<file path="src/rtl/fetch_unit_pkg.sv">
// Shared types and constants for the instruction-fetch stage.
package fetch_unit_pkg;

  typedef enum logic [1:0] {
    F_REQ  = 2'd0,
    F_WAIT = 2'd1,
    F_HOLD = 2'd2
  } fetch_state_e;

  localparam logic [31:0] NOP_INSTR = 32'h0000_0013;
  localparam logic [31:0] PC_INC    = 32'd4;

  function automatic logic [31:0] word_align(input logic [31:0] addr);
    return addr & ~32'd3;
  endfunction

endpackage

</file>
<file path="src/rtl/fetch_unit_perf_cnt.sv">
// Fetch and redirect event counters; wrap at 2^32, cleared by rst.
module fetch_perf_cnt (
  input  logic        clk,
  input  logic        rst,
  input  logic        fetch_inc,
  input  logic        redirect_inc,
  output logic [31:0] fetch_cnt,
  output logic [31:0] redirect_cnt
);

  logic [31:0] fetch_cnt_q, fetch_cnt_d;
  logic [31:0] redirect_cnt_q, redirect_cnt_d;

  always_comb begin
    fetch_cnt_d    = fetch_cnt_q + {31'd0, fetch_inc};
    redirect_cnt_d = redirect_cnt_q + {31'd0, redirect_inc};
  end

  always_ff @(posedge clk) begin
    if (rst) begin
      fetch_cnt_q    <= '0;
      redirect_cnt_q <= '0;
    end else begin
      fetch_cnt_q    <= fetch_cnt_d;
      redirect_cnt_q <= redirect_cnt_d;
    end
  end

  assign fetch_cnt    = fetch_cnt_q;
  assign redirect_cnt = redirect_cnt_q;

endmodule

</file>
<file path="src/rtl/fetch_unit.sv">
// Instruction-fetch stage: owns the PC, single outstanding imem request, redirect on br_taken.
// Optional performance counters are built when FETCH_PERF_CNT_EN is defined.
module fetch_unit
  import fetch_unit_pkg::*;
#(
  parameter logic [31:0] RESET_PC = 32'h0000_0000
) (
  input  logic        clk,
  input  logic        rst,
  input  logic        br_taken,
  input  logic [31:0] br_target,
  output logic        imem_req_valid,
  input  logic        imem_req_ready,
  output logic [31:0] imem_addr,
  input  logic        imem_rsp_valid,
  input  logic [31:0] imem_rsp_data,
  output logic        if_valid,
  input  logic        if_ready,
  output logic [31:0] if_instr,
  output logic [31:0] if_pc
`ifdef FETCH_PERF_CNT_EN
  ,
  output logic [31:0] perf_fetch_cnt,
  output logic [31:0] perf_redirect_cnt
`endif
);

  fetch_state_e state_q, state_d;
  logic [31:0]  pc_q, pc_d;
  logic [31:0]  req_pc_q, req_pc_d;
  logic         drop_q, drop_d;
  logic [31:0]  if_instr_q, if_instr_d;
  logic [31:0]  if_pc_q, if_pc_d;

  always_ff @(posedge clk) begin
    if (rst) begin
      state_q    <= F_REQ;
      pc_q       <= RESET_PC;
      req_pc_q   <= RESET_PC;
      drop_q     <= 1'b0;
      if_instr_q <= NOP_INSTR;
      if_pc_q    <= RESET_PC;
    end else begin
      state_q    <= state_d;
      pc_q       <= pc_d;
      req_pc_q   <= req_pc_d;
      drop_q     <= drop_d;
      if_instr_q <= if_instr_d;
      if_pc_q    <= if_pc_d;
    end
  end

  always_comb begin
    state_d    = state_q;
    pc_d       = pc_q;
    req_pc_d   = req_pc_q;
    drop_d     = drop_q;
    if_instr_d = if_instr_q;
    if_pc_d    = if_pc_q;
    case (state_q)
      F_REQ: begin
        if (imem_req_ready) begin
          req_pc_d = pc_q;
          state_d  = F_WAIT;
          // A redirect racing the handshake makes the accepted request stale.
          drop_d   = br_taken;
        end
      end
      F_WAIT: begin
        if (imem_rsp_valid) begin
          drop_d  = 1'b0;
          state_d = F_REQ;
          if (!drop_q && !br_taken) begin
            if_instr_d = imem_rsp_data;
            if_pc_d    = req_pc_q;
            pc_d       = req_pc_q + PC_INC;
            state_d    = F_HOLD;
          end
        end else if (br_taken) begin
          drop_d = 1'b1;
        end
      end
      F_HOLD: begin
        if (if_ready || br_taken) begin
          state_d = F_REQ;
        end
      end
      default: state_d = F_REQ;
    endcase
    if (br_taken) begin
      pc_d = word_align(br_target);
    end
  end

  always_comb begin
    imem_req_valid = (state_q == F_REQ) && !rst;
    imem_addr      = pc_q;
    if_valid       = (state_q == F_HOLD) && !rst;
    if_instr       = if_instr_q;
    if_pc          = if_pc_q;
  end

`ifdef FETCH_PERF_CNT_EN
  fetch_perf_cnt u_perf (
    .clk          (clk),
    .rst          (rst),
    .fetch_inc    (if_valid && if_ready),
    .redirect_inc (br_taken),
    .fetch_cnt    (perf_fetch_cnt),
    .redirect_cnt (perf_redirect_cnt)
  );
`endif

endmodule

</file>
<file path="config.mk">
export PLATFORM = ihp-sg13g2
export DESIGN_NAME = fetch_unit
export DESIGN_NICKNAME = d
export VERILOG_FILES = /design/src/rtl/fetch_unit_pkg.sv /design/src/rtl/fetch_unit_perf_cnt.sv /design/src/rtl/fetch_unit.sv
export SDC_FILE = /design/constraint.sdc
export NUM_CORES = 1
export LEC_CHECK = 0
export BUFFER_PORTS_ARGS = -buffer_cell sg13g2_buf_4
export CORE_UTILIZATION = 58
export DETAILED_ROUTE_END_ITERATION = 8
export PLACE_DENSITY_LB_ADDON = 0.3
export SLEW_MARGIN = 25
export SYNTH_ARGS = -nofsm -noshare
export SYNTH_HDL_FRONTEND = slang
export SYNTH_HIERARCHICAL = 1
export SYNTH_SLANG_ARGS = --single-unit
export TNS_END_PERCENT = 20
</file>
<file path="constraint.sdc">
create_clock -name clk -period 2.8 [get_ports clk]
set_input_delay 0.28 -clock clk [delete_from_list [all_inputs] [get_ports clk]]
set_output_delay 0.28 -clock clk [all_outputs]
set_load 0.005 [all_outputs]
</file>
==> results of run 1 <==
## cell families (layout without fill, tap and decap cells)
family,Yosys count,in the layout,synth area share
xor+xnor,17,17,0.0212
other cells,1,131,0.000624
compound gates,159,159,0.132
mux,1,1,0.00156
buf+inv,77,294,0.0565
flops,131,131,0.552
simple gates,335,335,0.236
## how the worst min path moves through the flow
| stage | start | to | cells past startpoint | slack [ns] |
|---|---|---|---|---|
| floorplan | req_pc_q[0] | req_pc_q[0] | 2 | 0.28 |
| global placement | if_instr[9] | if_instr[9] | 2 | 0.29 |
| detailed placement | if_instr[18] | if_instr[18] | 2 | 0.29 |
| CTS | rst | req_pc_q[24] | 2 | 0.06 |
| global route | rst | req_pc_q[24] | 2 | 0.06 |
| finish | rst | req_pc_q[24] | 2 | 0.08 |
## area by class of cell
class | count | area (um^2)
flip-flops and latches | 131 | 6420
multi-input cells | 512 | 4550
fillers | 746 | 3360
repair buffers | 235 | 2900
clock buffers | 49 | 1500
tie cells | 131 | 951
inverters | 7 | 38.1
clock inverters | 3 | 16.3
## power breakdown
| group | internal, mW | switching, mW | total (mW) |
|---|---|---|---|
| logic | 0.121 | 0.134 | 0.255 |
| clock network | 1.69 | 0.697 | 2.39 |
| registers | 2.59 | 0.0291 | 2.62 |
## registers in the layout (all words and copies together), names as in the netlist
name / cells
drop_q: 1
state_q: 2
if_pc: 32
if_instr: 32
req_pc_q: 32
imem_addr: 32
## metal layers
metal / wire [um] / track usage / up-vias
Metal3: 10900 / 0.169 / 199
Metal4: 1010 / 0.000436 / 2
Metal2: 14300 / 0.300 / 2668
Metal5: 20 / 0 / -
Metal1: - / - / 3099
## per-stage QoR
stage | worst slack, ns | instances | hold WS [ns] | area (um^2)
global placement | 1.04 | 1016 | 0.289 | 14900
CTS | 0.974 | 1068 | 0.0597 | 16400
floorplan | 1.43 | 851 | 0.278 | 12600
global route | 0.821 | 1068 | 0.0619 | 16400
finish | 0.919 | 1068 | 0.0812 | 16400
detailed placement | 0.970 | 1016 | 0.293 | 14900
## Yosys cell counts (all sizes together)
master	n	area, um^2
a221oi	6	87.1
dfrbpq	131	6420
nand2b	3	27.2
nor4	6	76.2
a22oi	26	282
mux2	1	18.1
nand3b	3	38.1
or3	2	25.4
a21o	4	50.8
and2	9	81.6
or4	3	43.5
nand4	14	152
a21oi	111	1010
nor3	13	125
inv	7	38.1
tiehi	1	7.26
nor2	16	116
o21ai	12	109
xor2	5	72.6
nor2b	17	154
xnor2	12	174
and4	4	58.1
nand2	217	1570
nand3	17	154
or2	6	54.4
and3	5	63.5
buf	70	619
==> metrics.yaml, run 1 <==
hold_path:
  hold_path.class: "primary input to flop"
layout:
  syn2layout_area_growth_pct: 40.8
  final_common_cell: "nand2_1"
  diodes: 0
  drive_above_1_share: 0.202
  fin_util: 0.830
  final_cell_mix: "nand2_1 (217), buf_4 (165), dfrbpq_1 (131), tiehi (131), a21oi_1 (111)"
  fin_nets: 1137
die:
  taps: 0
  core_um2: 19700
  io_pins: 168
  die_height_um: 177
  rows: 37
  die-width_um: 177
  start_util: 0.589
  dieArea_um2: 31200
status:
  violations: "fanout limit"
  status: "finished, violations left"
critical_path:
  path_depth: 7
  r2r_end: "imem_addr[26]"
  endpoint: "imem_addr[26]"
  rr_worst_depth: 7
  timing.critical_path.mode_cell: "buf_1"
  r2r_slack_ns: 0.92
  cp_num_buf_inv: 2
  worstPathCellList: "nand4_1 -> nor4_2 -> buf_1 -> buf_1 -> nand3_1 -> nor4_1 -> or3_1"
  path_delay_family: "simple AND/OR/NAND/NOR gates"
  arrival_ns: 2.12
  slowest_stage: "nand4_1"
  critical_path_class: "flop to flop"
  cpPeakStageDelay_ns: 0.38
  timing.rr.start: "req_pc_q[3]"
  required_ns: 3.04
  startpoint_type: "flop"
  cp-startpoint: "req_pc_q[3]"
  crit_path_end_kind: "flop"
  path_max_fanout: 8
clock_tree:
  clkSlewWorstSetupHoldPaths_ns: 0.03
  cts_hold_buf: 0
  cts_setup_buffers: 0
  cts_tree: "built"
  cts-htree-levels: 5
  cts_buffers: 49
  post_cts_resized: 0
  clockBufferDepth: 3
  clock-root-buffer: "buf_8"
  clock_sink_count: 131
  clkLatencyLatePin_ns: 0.36
route:
  drt_iter0_markers: 361
  post_drt_wl_per_cell_um: 24.6
  postRouteAntennaNets: 0
  drt_first_pass_iters: 4
  num_vias: 5968
  drc: 0
  viasPerCell: 5.59
  wl_um: 26300
yosys:
  syn_area_um2: 11600
  yosysWarnings: 3
  synth_cell_types: 33
  ys_ff_latch: 131
  syn_inst: 721
  syn_area_per_cell_um2: 16.1
  synth_seq_area_share: 0.552
timing:
  hold_viol: 0
  period_minus_slack_ns: 1.88
  fin_skew_ns: 0.00963
  slew_headroom: 0.837
  setup_viol: 0
  fmax_ghz: 0.532
  final.setup.tns_ns: 0
  rsz0062_at_grt: "false"
  period_share: 0.672
  drv_slew: 0
  drv_fanout: 1
  tightest_slew_ns: 0.409
global_route:
  grt_max_degree: 17
  grt_pass1_vias: 6053
  grt_usage: 0.114
  antenna_found_initial: 0
  grt_pass1_wl_um: 40900
  grt-ovfl-total: 0
placement:
  place_hpwl_um: 19600
  place_congestion: 0.556
  port_buffers: 165
pwr:
  powerDensity_nw_per_um2: 321
  p_leak_nw: 342
  peakVddDrop_v: 0.00627
  total_power_mw: 5.26
flow_run:
  max_cap_viol_count: 0
Note: power is estimated with default switching activity, not from simulation.
==> inputs of run 2 (changes only) <==
ABC_AREA = 1   (was unset)
CORE_UTILIZATION = 53   (was 58)
clock period = 1.8 ns   (was 2.8 ns; I/O delays follow)
==> run 2 against run 1 <==
  * The run ends with fanout limit, setup timing unresolved
  * Clock power is 56% higher
  * Sequential power up 60%
  * Fmax down 14%
  * Sequential cell count stayed put
  * Global-route usage is 0.62 points higher
  * Critical endpoint unchanged
==> metrics.yaml, run 2 <==
route:
  num_vias: 6051  # was 5,968
  wl_um: 27700  # was 26,300 um
  drc: 0  # unchanged
  viasPerCell: 5.78  # was 5.59
  post_drt_wl_per_cell_um: 26.5  # was 24.6 um
  postRouteAntennaNets: 0  # unchanged
  drt_first_pass_iters: 5  # was 4
  drt_iter0_markers: 463  # was 361
pwr:
  p_leak_nw: 343  # was 342 nW
  powerDensity_nw_per_um2: 520  # was 321 nW/um^2
  peakVddDrop_v: 0.0106  # was 0.00627 V
flow_run:
  max_cap_viol_count: 0  # unchanged
timing:
  hold_viol: 0  # unchanged
  layout_setup_ws_ns: -0.394  # was 0.919 ns
  slew_headroom: 0.869  # was 0.837
  fmax_ghz: 0.456  # was 0.532 GHz
  drv_slew: 0  # unchanged
  tightest_slew_ns: 0.328  # was 0.409 ns
  fin_skew_ns: 0.0110  # was 0.00963 ns
  period_minus_slack_ns: 2.19  # was 1.88 ns
  drv_fanout: 1  # unchanged
  setup_viol: 11  # was 0
  period_share: 1.22  # was 0.672
  rsz0062_at_grt: "true"  # was false
  hold_ws_ns: 0.0448  # was 0.0812 ns
  final.setup.tns_ns: -2.82  # was 0 ns
placement:
  place_ws_ns: -0.268  # was 0.970 ns
  port_buffers: 165  # unchanged
  dpl-instance-area_um2: 14200  # was 14,900 um^2
  place_hpwl_um: 19000  # was 19,600 um
  place_congestion: 0.548  # was 0.556
clock_tree:
  clock_sink_count: 131  # unchanged
  clkSlewWorstSetupHoldPaths_ns: 0.03  # about the same
  clkLatencyLatePin_ns: 0.36  # about the same
  clock-root-buffer: "buf_8"  # unchanged
  cts_buffers: 49  # unchanged
  clockBufferDepth: 3  # unchanged
  cts_tree: "built"  # unchanged
  cts-htree-levels: 5  # unchanged
layout:
  final_cell_mix: "buf_4 (166), tiehi (131), dfrbpq_1 (130)"  # was nand2_1 (217), buf_4 (165), dfrbpq_1 (131), tiehi (131), a21oi_1 (111)
  final_cell_area_um2: 16300  # was 16,400 um^2
  fin_nets: 1116  # was 1,137
  fin_util: 0.851  # was 0.830
  syn2layout_area_growth_pct: 54.0  # was 40.8%
  drive_above_1_share: 0.230  # was 0.202
  diodes: 0  # unchanged
  fill_cells: 609  # was 746
  final_common_cell: "buf_4"  # was nand2_1
  multi_input_area_um2: 3400  # was 4550 um^2
  ff_latch_area_um2: 6420  # about the same
yosys:
  yosysWarnings: 3  # unchanged
  synth_cell_types: 22  # was 33
  ys_ff_latch: 131  # unchanged
  syn_area_per_cell_um2: 16.8  # was 16.1 um^2
  synth_area_leader_cell: "dfrbpq_1"  # unchanged
  syn_inst: 628  # was 721
  syn_area_um2: 10600  # was 11,600 um^2
  ys.flop_type: "dfrbpq_1"  # unchanged
  synth_commonest_cells: "dfrbpq_1 (131), a21oi_1 (130), o21ai_1 (96)"  # was nand2_1 (217), dfrbpq_1 (131), a21oi_1 (111)
  synth_top_cell_area_share: 0.607  # was 0.552
  synth_seq_area_share: 0.607  # was 0.552
  synth_area_leaders: "dfrbpq_1 (61%), a21oi_1 (11%), o21ai_1 (8.2%), inv_1 (4.1%), buf_1 (3.2%)"  # was dfrbpq_1 (55%), nand2_1 (14%), a21oi_1 (8.7%), buf_1 (3.5%), a22oi_1 (2.4%)
  synthMostInstantiatedCell: "dfrbpq_1"  # was nand2_1
die:
  io_pins: 168  # unchanged
  taps: 0  # unchanged
  dieArea_um2: 31100  # was 31,200 um^2
  core_um2: 19100  # was 19,700 um^2
  die_height_um: 176  # was 177 um
  start_util: 0.552  # was 0.589
  rows: 36  # was 37
  die-width_um: 176  # was 177 um
critical_path:
  cp-startpoint: "req_pc_q[3]"  # unchanged
  arrival_ns: 2.41  # was 2.12 ns
  startpoint_type: "flop"  # unchanged
  crit_path_end_kind: "flop"  # unchanged
  required_ns: 2.02  # was 3.04 ns
  rr_worst_depth: 15  # was 7
  critical_path_class: "flop to flop"  # unchanged
  r2r_end: "imem_addr[26]"  # unchanged
  path_max_fanout: 3  # was 8
  r2r_slack_ns: -0.39  # was 0.92 ns
  timing.rr.start: "req_pc_q[3]"  # unchanged
  endpoint: "imem_addr[26]"  # unchanged
global_route:
  grt_pass1_vias: 6016  # was 6,053
  grt_pass1_wl_um: 42500  # was 40,900 um
  grt_usage: 0.120  # was 0.114
  antenna_found_initial: 0  # unchanged
  grt-ovfl-total: 0  # unchanged
  grt_max_degree: 17  # unchanged
status:
  violations: "fanout limit, setup timing"  # was fanout limit
  status: "finished, violations left"  # unchanged
hold_path:
  hold_path.class: "primary input to flop"  # unchanged
==> run 2: cells by family (layout without fill, tap and decap cells) <==
logic type,count (synthesis),count (layout),synth area share
simple gates,110,110,0.0893
xor+xnor,2,2,0.00275
buf+inv,127,416,0.0736
flops,131,131,0.607
other cells,1,131,0.000687
compound gates,257,257,0.226
==> run 2: worst max-delay path: stages, from the launching register on <==
cell and delay, ns:
dfrbpq_1 0.18, nand2_2 0.06, nor3_2 0.09, nand4_1 0.19
nor3_2 0.14, nand4_1 0.18, nor3_2 0.12, nand4_1 0.19
nor3_2 0.13, nand4_1 0.17, buf_1 0.15, nor2_2 0.10
nand2_1 0.09, nand2_1 0.07, nand3_1 0.08, a21oi_1 0.09
==> run 2: power breakdown <==
part | internal [mW] | total [mW] | switching, mW
registers | 4.12 | 4.18 | 0.0634
clock network | 2.63 | 3.72 | 1.08
logic | 0.273 | 0.572 | 0.299
==> run 2: routing by layer <==
| layer | routed length, um | share of wire | GRT usage |
|---|---|---|---|
| Metal2 | 15700 | 0.57 | 0.337 |
| Metal3 | 10400 | 0.37 | 0.159 |
| Metal4 | 1660 | 0.060 | 0.00525 |
| Metal5 | 1 | 0.000036 | 0 |
==> run 2: through the flow <==
step | power, mW | std cells
6_report | 8.47 | 1047
5_1_grt | 8.70 | 1047
4_1_cts | 8.44 | 1044
3_5_place_dp | 4.70 | 963
3_3_place_gp | 4.68 | 963
2_1_floorplan | 4.41 | 758
==> run 2: worst min-delay path by stage <==
| stage | from | end | slack (ns) | depth (start not counted) |
|---|---|---|---|---|
| 3_3_place_gp | req_pc_q[1] | req_pc_q[1] | 0.28 | 2 |
| 3_5_place_dp | req_pc_q[1] | req_pc_q[1] | 0.29 | 2 |
| 2_1_floorplan | req_pc_q[0] | req_pc_q[0] | 0.27 | 2 |
| 4_1_cts | imem_rsp_data[4] | if_instr[4] | 0.02 | 3 |
| 6_report | imem_rsp_data[4] | if_instr[4] | 0.04 | 3 |
| 5_1_grt | if_ready | state_q[1] | 0.007 | 4 |
==> run 2: timing repair <==
item / 4_1_cts / 5_1_grt
gates resized for setup: 1 / 11
endpoints found under the hold margin: 29 / 0
setup buffers: 0 / 3
hold buffers: 29 / 0
endpoints found under the setup margin: 8 / 13
pin swaps: 0 / 3
==> run 2: final cells by class <==
type                            instances  area share
Clock buffer                           49      0.0924
Multi-Input combinational cell        369       0.209
Clock inverter                          3     0.00100
Sequential cell                       131       0.394
Tie cell                              131      0.0584
Timing Repair Buffer                  284       0.218
Inverter                               80      0.0271
==> inputs of run 3 (changes only) <==
SETUP_SLACK_MARGIN = 0.1   (was unset)
SYNTH_HIERARCHICAL = unset   (was 1)
==> run 3 against run 2 <==
  * Setup slack worse by 0.040 ns
  * Clock power about the same
  * Register-to-register slack worse by 0.04 ns
  * Die area unchanged
  * Via count up 1.4%
  * Final cell count up 1.4%
  * Cell area up 0.97%
  * Sequential share of layout area down 0.38 points
  * Critical path depth up 1
  * Combinational power up 0.9%
  * Largest cell class unchanged
  * The flow still finishes with violations (fanout limit, setup timing)
  * Count of clock-buffer cells in the layout unchanged
==> metrics.yaml, run 3 <==
route:
  postRouteAntennaNets: 0  # unchanged
  viasPerCell: 5.78  # about the same
  post_drt_wl_per_cell_um: 26.7  # was 26.5 um
  num_vias: 6136  # was 6,051
  drt_iter0_markers: 450  # was 463
  drt_first_pass_iters: 5  # unchanged
  wl_um: 28400  # was 27,700 um
  drc: 0  # unchanged
die:
  core_um2: 19100  # unchanged
  dieArea_um2: 31100  # unchanged
  die_height_um: 176  # unchanged
  die-width_um: 176  # unchanged
  taps: 0  # unchanged
  rows: 36  # unchanged
  start_util: 0.552  # unchanged
  io_pins: 168  # unchanged
yosys:
  synth_cell_types: 22  # unchanged
  ys.flop_type: "dfrbpq_1"  # unchanged
  synth_mux_area_frac: 0  # unchanged
  synth_compound_area_frac: 0.226  # unchanged
  yosys.area_share.xor_xnor: 0.00275  # unchanged
  synth_commonest_cells: "dfrbpq_1 (131), a21oi_1 (130), o21ai_1 (96)"  # unchanged
  yosysWarnings: 1  # was 3
  ys_ff_latch: 131  # unchanged
  synth_seq_area_share: 0.607  # unchanged
  synth_top_cell_area_share: 0.607  # unchanged
  synth-simple-area-share: 0.0893  # unchanged
  synth_area_leaders: "dfrbpq_1 (61%), a21oi_1 (11%), o21ai_1 (8.2%), inv_1 (4.1%), buf_1 (3.2%)"  # unchanged
  synth_area_leader_cell: "dfrbpq_1"  # unchanged
  syn_area_per_cell_um2: 16.8  # unchanged
  synthMostInstantiatedCell: "dfrbpq_1"  # unchanged
  syn_area_um2: 10600  # unchanged
  synth_comb_area_leader: "compound AO/OA/AOI/OAI gates"  # unchanged
  syn_inst: 628  # unchanged
timing:
  period_share: 1.24  # was 1.22
  hold_viol: 0  # unchanged
  slew_headroom: 0.868  # was 0.869
  fin_skew_ns: 0.00670  # was 0.0110 ns
  setup_viol: 14  # was 11
  fmax_ghz: 0.448  # was 0.456 GHz
  period_minus_slack_ns: 2.23  # was 2.19 ns
  drv_fanout: 1  # unchanged
  hold_ws_ns: 0.0429  # was 0.0448 ns
  tightest_slew_ns: 0.331  # was 0.328 ns
  rsz0062_at_grt: "true"  # unchanged
  drv_slew: 0  # unchanged
  layout_setup_ws_ns: -0.434  # was -0.394 ns
global_route:
  grt_pass1_vias: 6052  # was 6,016
  grt_pass1_wl_um: 42700  # was 42,500 um
  grt_max_degree: 17  # unchanged
  grt-ovfl-total: 0  # unchanged
  antenna_found_initial: 0  # unchanged
  grt_usage: 0.121  # was 0.120
layout:
  multi_input_area_um2: 3430  # was 3400 um^2
  drive_above_1_share: 0.241  # was 0.230
  syn2layout_area_growth_pct: 55.5  # was 54.0%
  final_cell_area_um2: 16400  # was 16,300 um^2
  ff_latch_area_um2: 6420  # unchanged
  final_common_cell: "buf_4"  # unchanged
  final_cell_mix: "buf_4 (166), tiehi (131), dfrbpq_1 (130)"  # unchanged
  diodes: 0  # unchanged
  fin_cells: 1062  # was 1,047
  fin_util: 0.859  # was 0.851
  fin_nets: 1131  # was 1,116
  fill_cells: 592  # was 609
status:
  violations: "fanout limit, setup timing"  # unchanged
  status: "finished, violations left"  # unchanged
critical_path:
  worstPathCellList: "nand2_2 -> nor3_2 -> nand4_1 -> nor3_2 -> nand4_1 -> nor3_2 -> nand4_1 -> nor3_2 -> nand4_1 -> buf_1 -> buf_2 -> nor2_2 -> nand2_2 -> nand2_2 -> nand3_1 -> a21oi_1"  # was nand2_2 -> nor3_2 -> nand4_1 -> nor3_2 -> nand4_1 -> nor3_2 -> nand4_1 -> nor3_2 -> nand4_1 -> buf_1 -> nor2_2 -> nand2_1 -> nand2_1 -> nand3_1 -> a21oi_1
  required_ns: 2.02  # about the same
  slowest_stage: "nand4_1"  # unchanged
  crit_path_end_kind: "flop"  # unchanged
  cp_num_buf_inv: 2  # was 1
  path_max_fanout: 2  # was 3
  critical_path_class: "flop to flop"  # unchanged
  arrival_ns: 2.45  # was 2.41 ns
  r2r_slack_ns: -0.43  # was -0.39 ns
  cpPeakStageDelay_ns: 0.20  # was 0.19 ns
  path_delay_family: "simple AND/OR/NAND/NOR gates"  # unchanged
  startpoint_type: "flop"  # unchanged
clock_tree:
  clkLatencyLatePin_ns: 0.36  # about the same
  cts_tree: "built"  # unchanged
  clock-root-buffer: "buf_8"  # unchanged
  clkSlewWorstSetupHoldPaths_ns: 0.03  # about the same
  clockBufferDepth: 3  # unchanged
  cts_buffers: 49  # unchanged
  cts-htree-levels: 5  # unchanged
  clock_sink_count: 131  # unchanged
placement:
  dpl-instance-area_um2: 14200  # unchanged
  place_congestion: 0.548  # unchanged
  port_buffers: 165  # unchanged
  place_hpwl_um: 19000  # unchanged
  dp.cells: 963  # unchanged
pwr:
  total_power_mw: 8.48  # was 8.47 mW
  peakVddDrop_v: 0.0106  # about the same
  powerDensity_nw_per_um2: 516  # was 520 nW/um^2
  p_leak_nw: 338  # was 343 nW
flow_run:
  max_cap_viol_count: 0  # unchanged
hold_path:
  hold_path.class: "primary input to flop"  # unchanged
-- run 3: changes by cell type in the layout (fill, tap and decap cells not counted), moves of 2 or more --
| cell | delta |
|---|---|
| buf_1 | +11 |
| nand2_1 | -6 |
| nand2_2 | +6 |
| buf_2 | +4 |
| inv_1 | -2 |
-- run 3: what timing repair did --
item,4_1_cts,5_1_grt
pin swaps,2,3
setup endpoints to repair,11,38
setup buffers,6,12
gates resized for setup,10,18
hold buffers,29,0
hold endpoints to repair,29,0
-- run 3: worst paths after layout --
check	start	endpoint	cells past startpoint
worst min-delay path	imem_rsp_data[4]	if_instr[4]	3
worst max-delay path	req_pc_q[3]	imem_addr[26]	16
worst min register to register	req_pc_q[1]	req_pc_q[1]	2
worst max register to register	req_pc_q[3]	imem_addr[26]	16
-- run 3: worst reg2reg max path, delay by kind of cell (launching register included) --
kind,cells,stage delay (ns)
simple gates,13,1.60
buf+inv,2,0.19
flops,1,0.18
compound gates,1,0.12
-- run 3: final cells by class --
cell class | count | area share
flip-flops and latches | 131 | 0.390
repair buffers | 299 | 0.223
multi-input cells | 369 | 0.209
clock buffers | 49 | 0.0915
tie cells | 131 | 0.0578
inverters | 80 | 0.0273
clock inverters | 3 | 0.000993
-- run 3: kinds of logic after synthesis --
group / count (synthesis)
other: 1
buffers and inverters: 127
and+or+nand+nor: 110
xor gates and xnor gates: 2
AOI/OAI and AO/OA: 257
DFF: 131
-- run 3: routing by layer --
layer / vias up / share of wire / wire length, um / GRT usage
Metal1: 2989 / - / - / -
Metal2: 2847 / 0.56 / 15900 / 0.337
Metal3: 291 / 0.37 / 10600 / 0.161
Metal4: 9 / 0.067 / 1890 / 0.00597
Metal5: - / 0.0016 / 44 / 0
-- run 3: metrics by stage --
stage               setup slack [ns]  setup TNS, ns
global route                  -0.539          -5.99
detailed placement            -0.268          -1.62
global placement              -0.170         -0.935
floorplan                     -0.304          -1.78
CTS                           -0.289          -2.07
finish                        -0.434          -4.58
-- run 3: power by group --
group          switching (mW)  internal [mW]
clock                    1.09           2.63
combinational           0.301          0.275
sequential             0.0648           4.12
total                    1.45           7.02
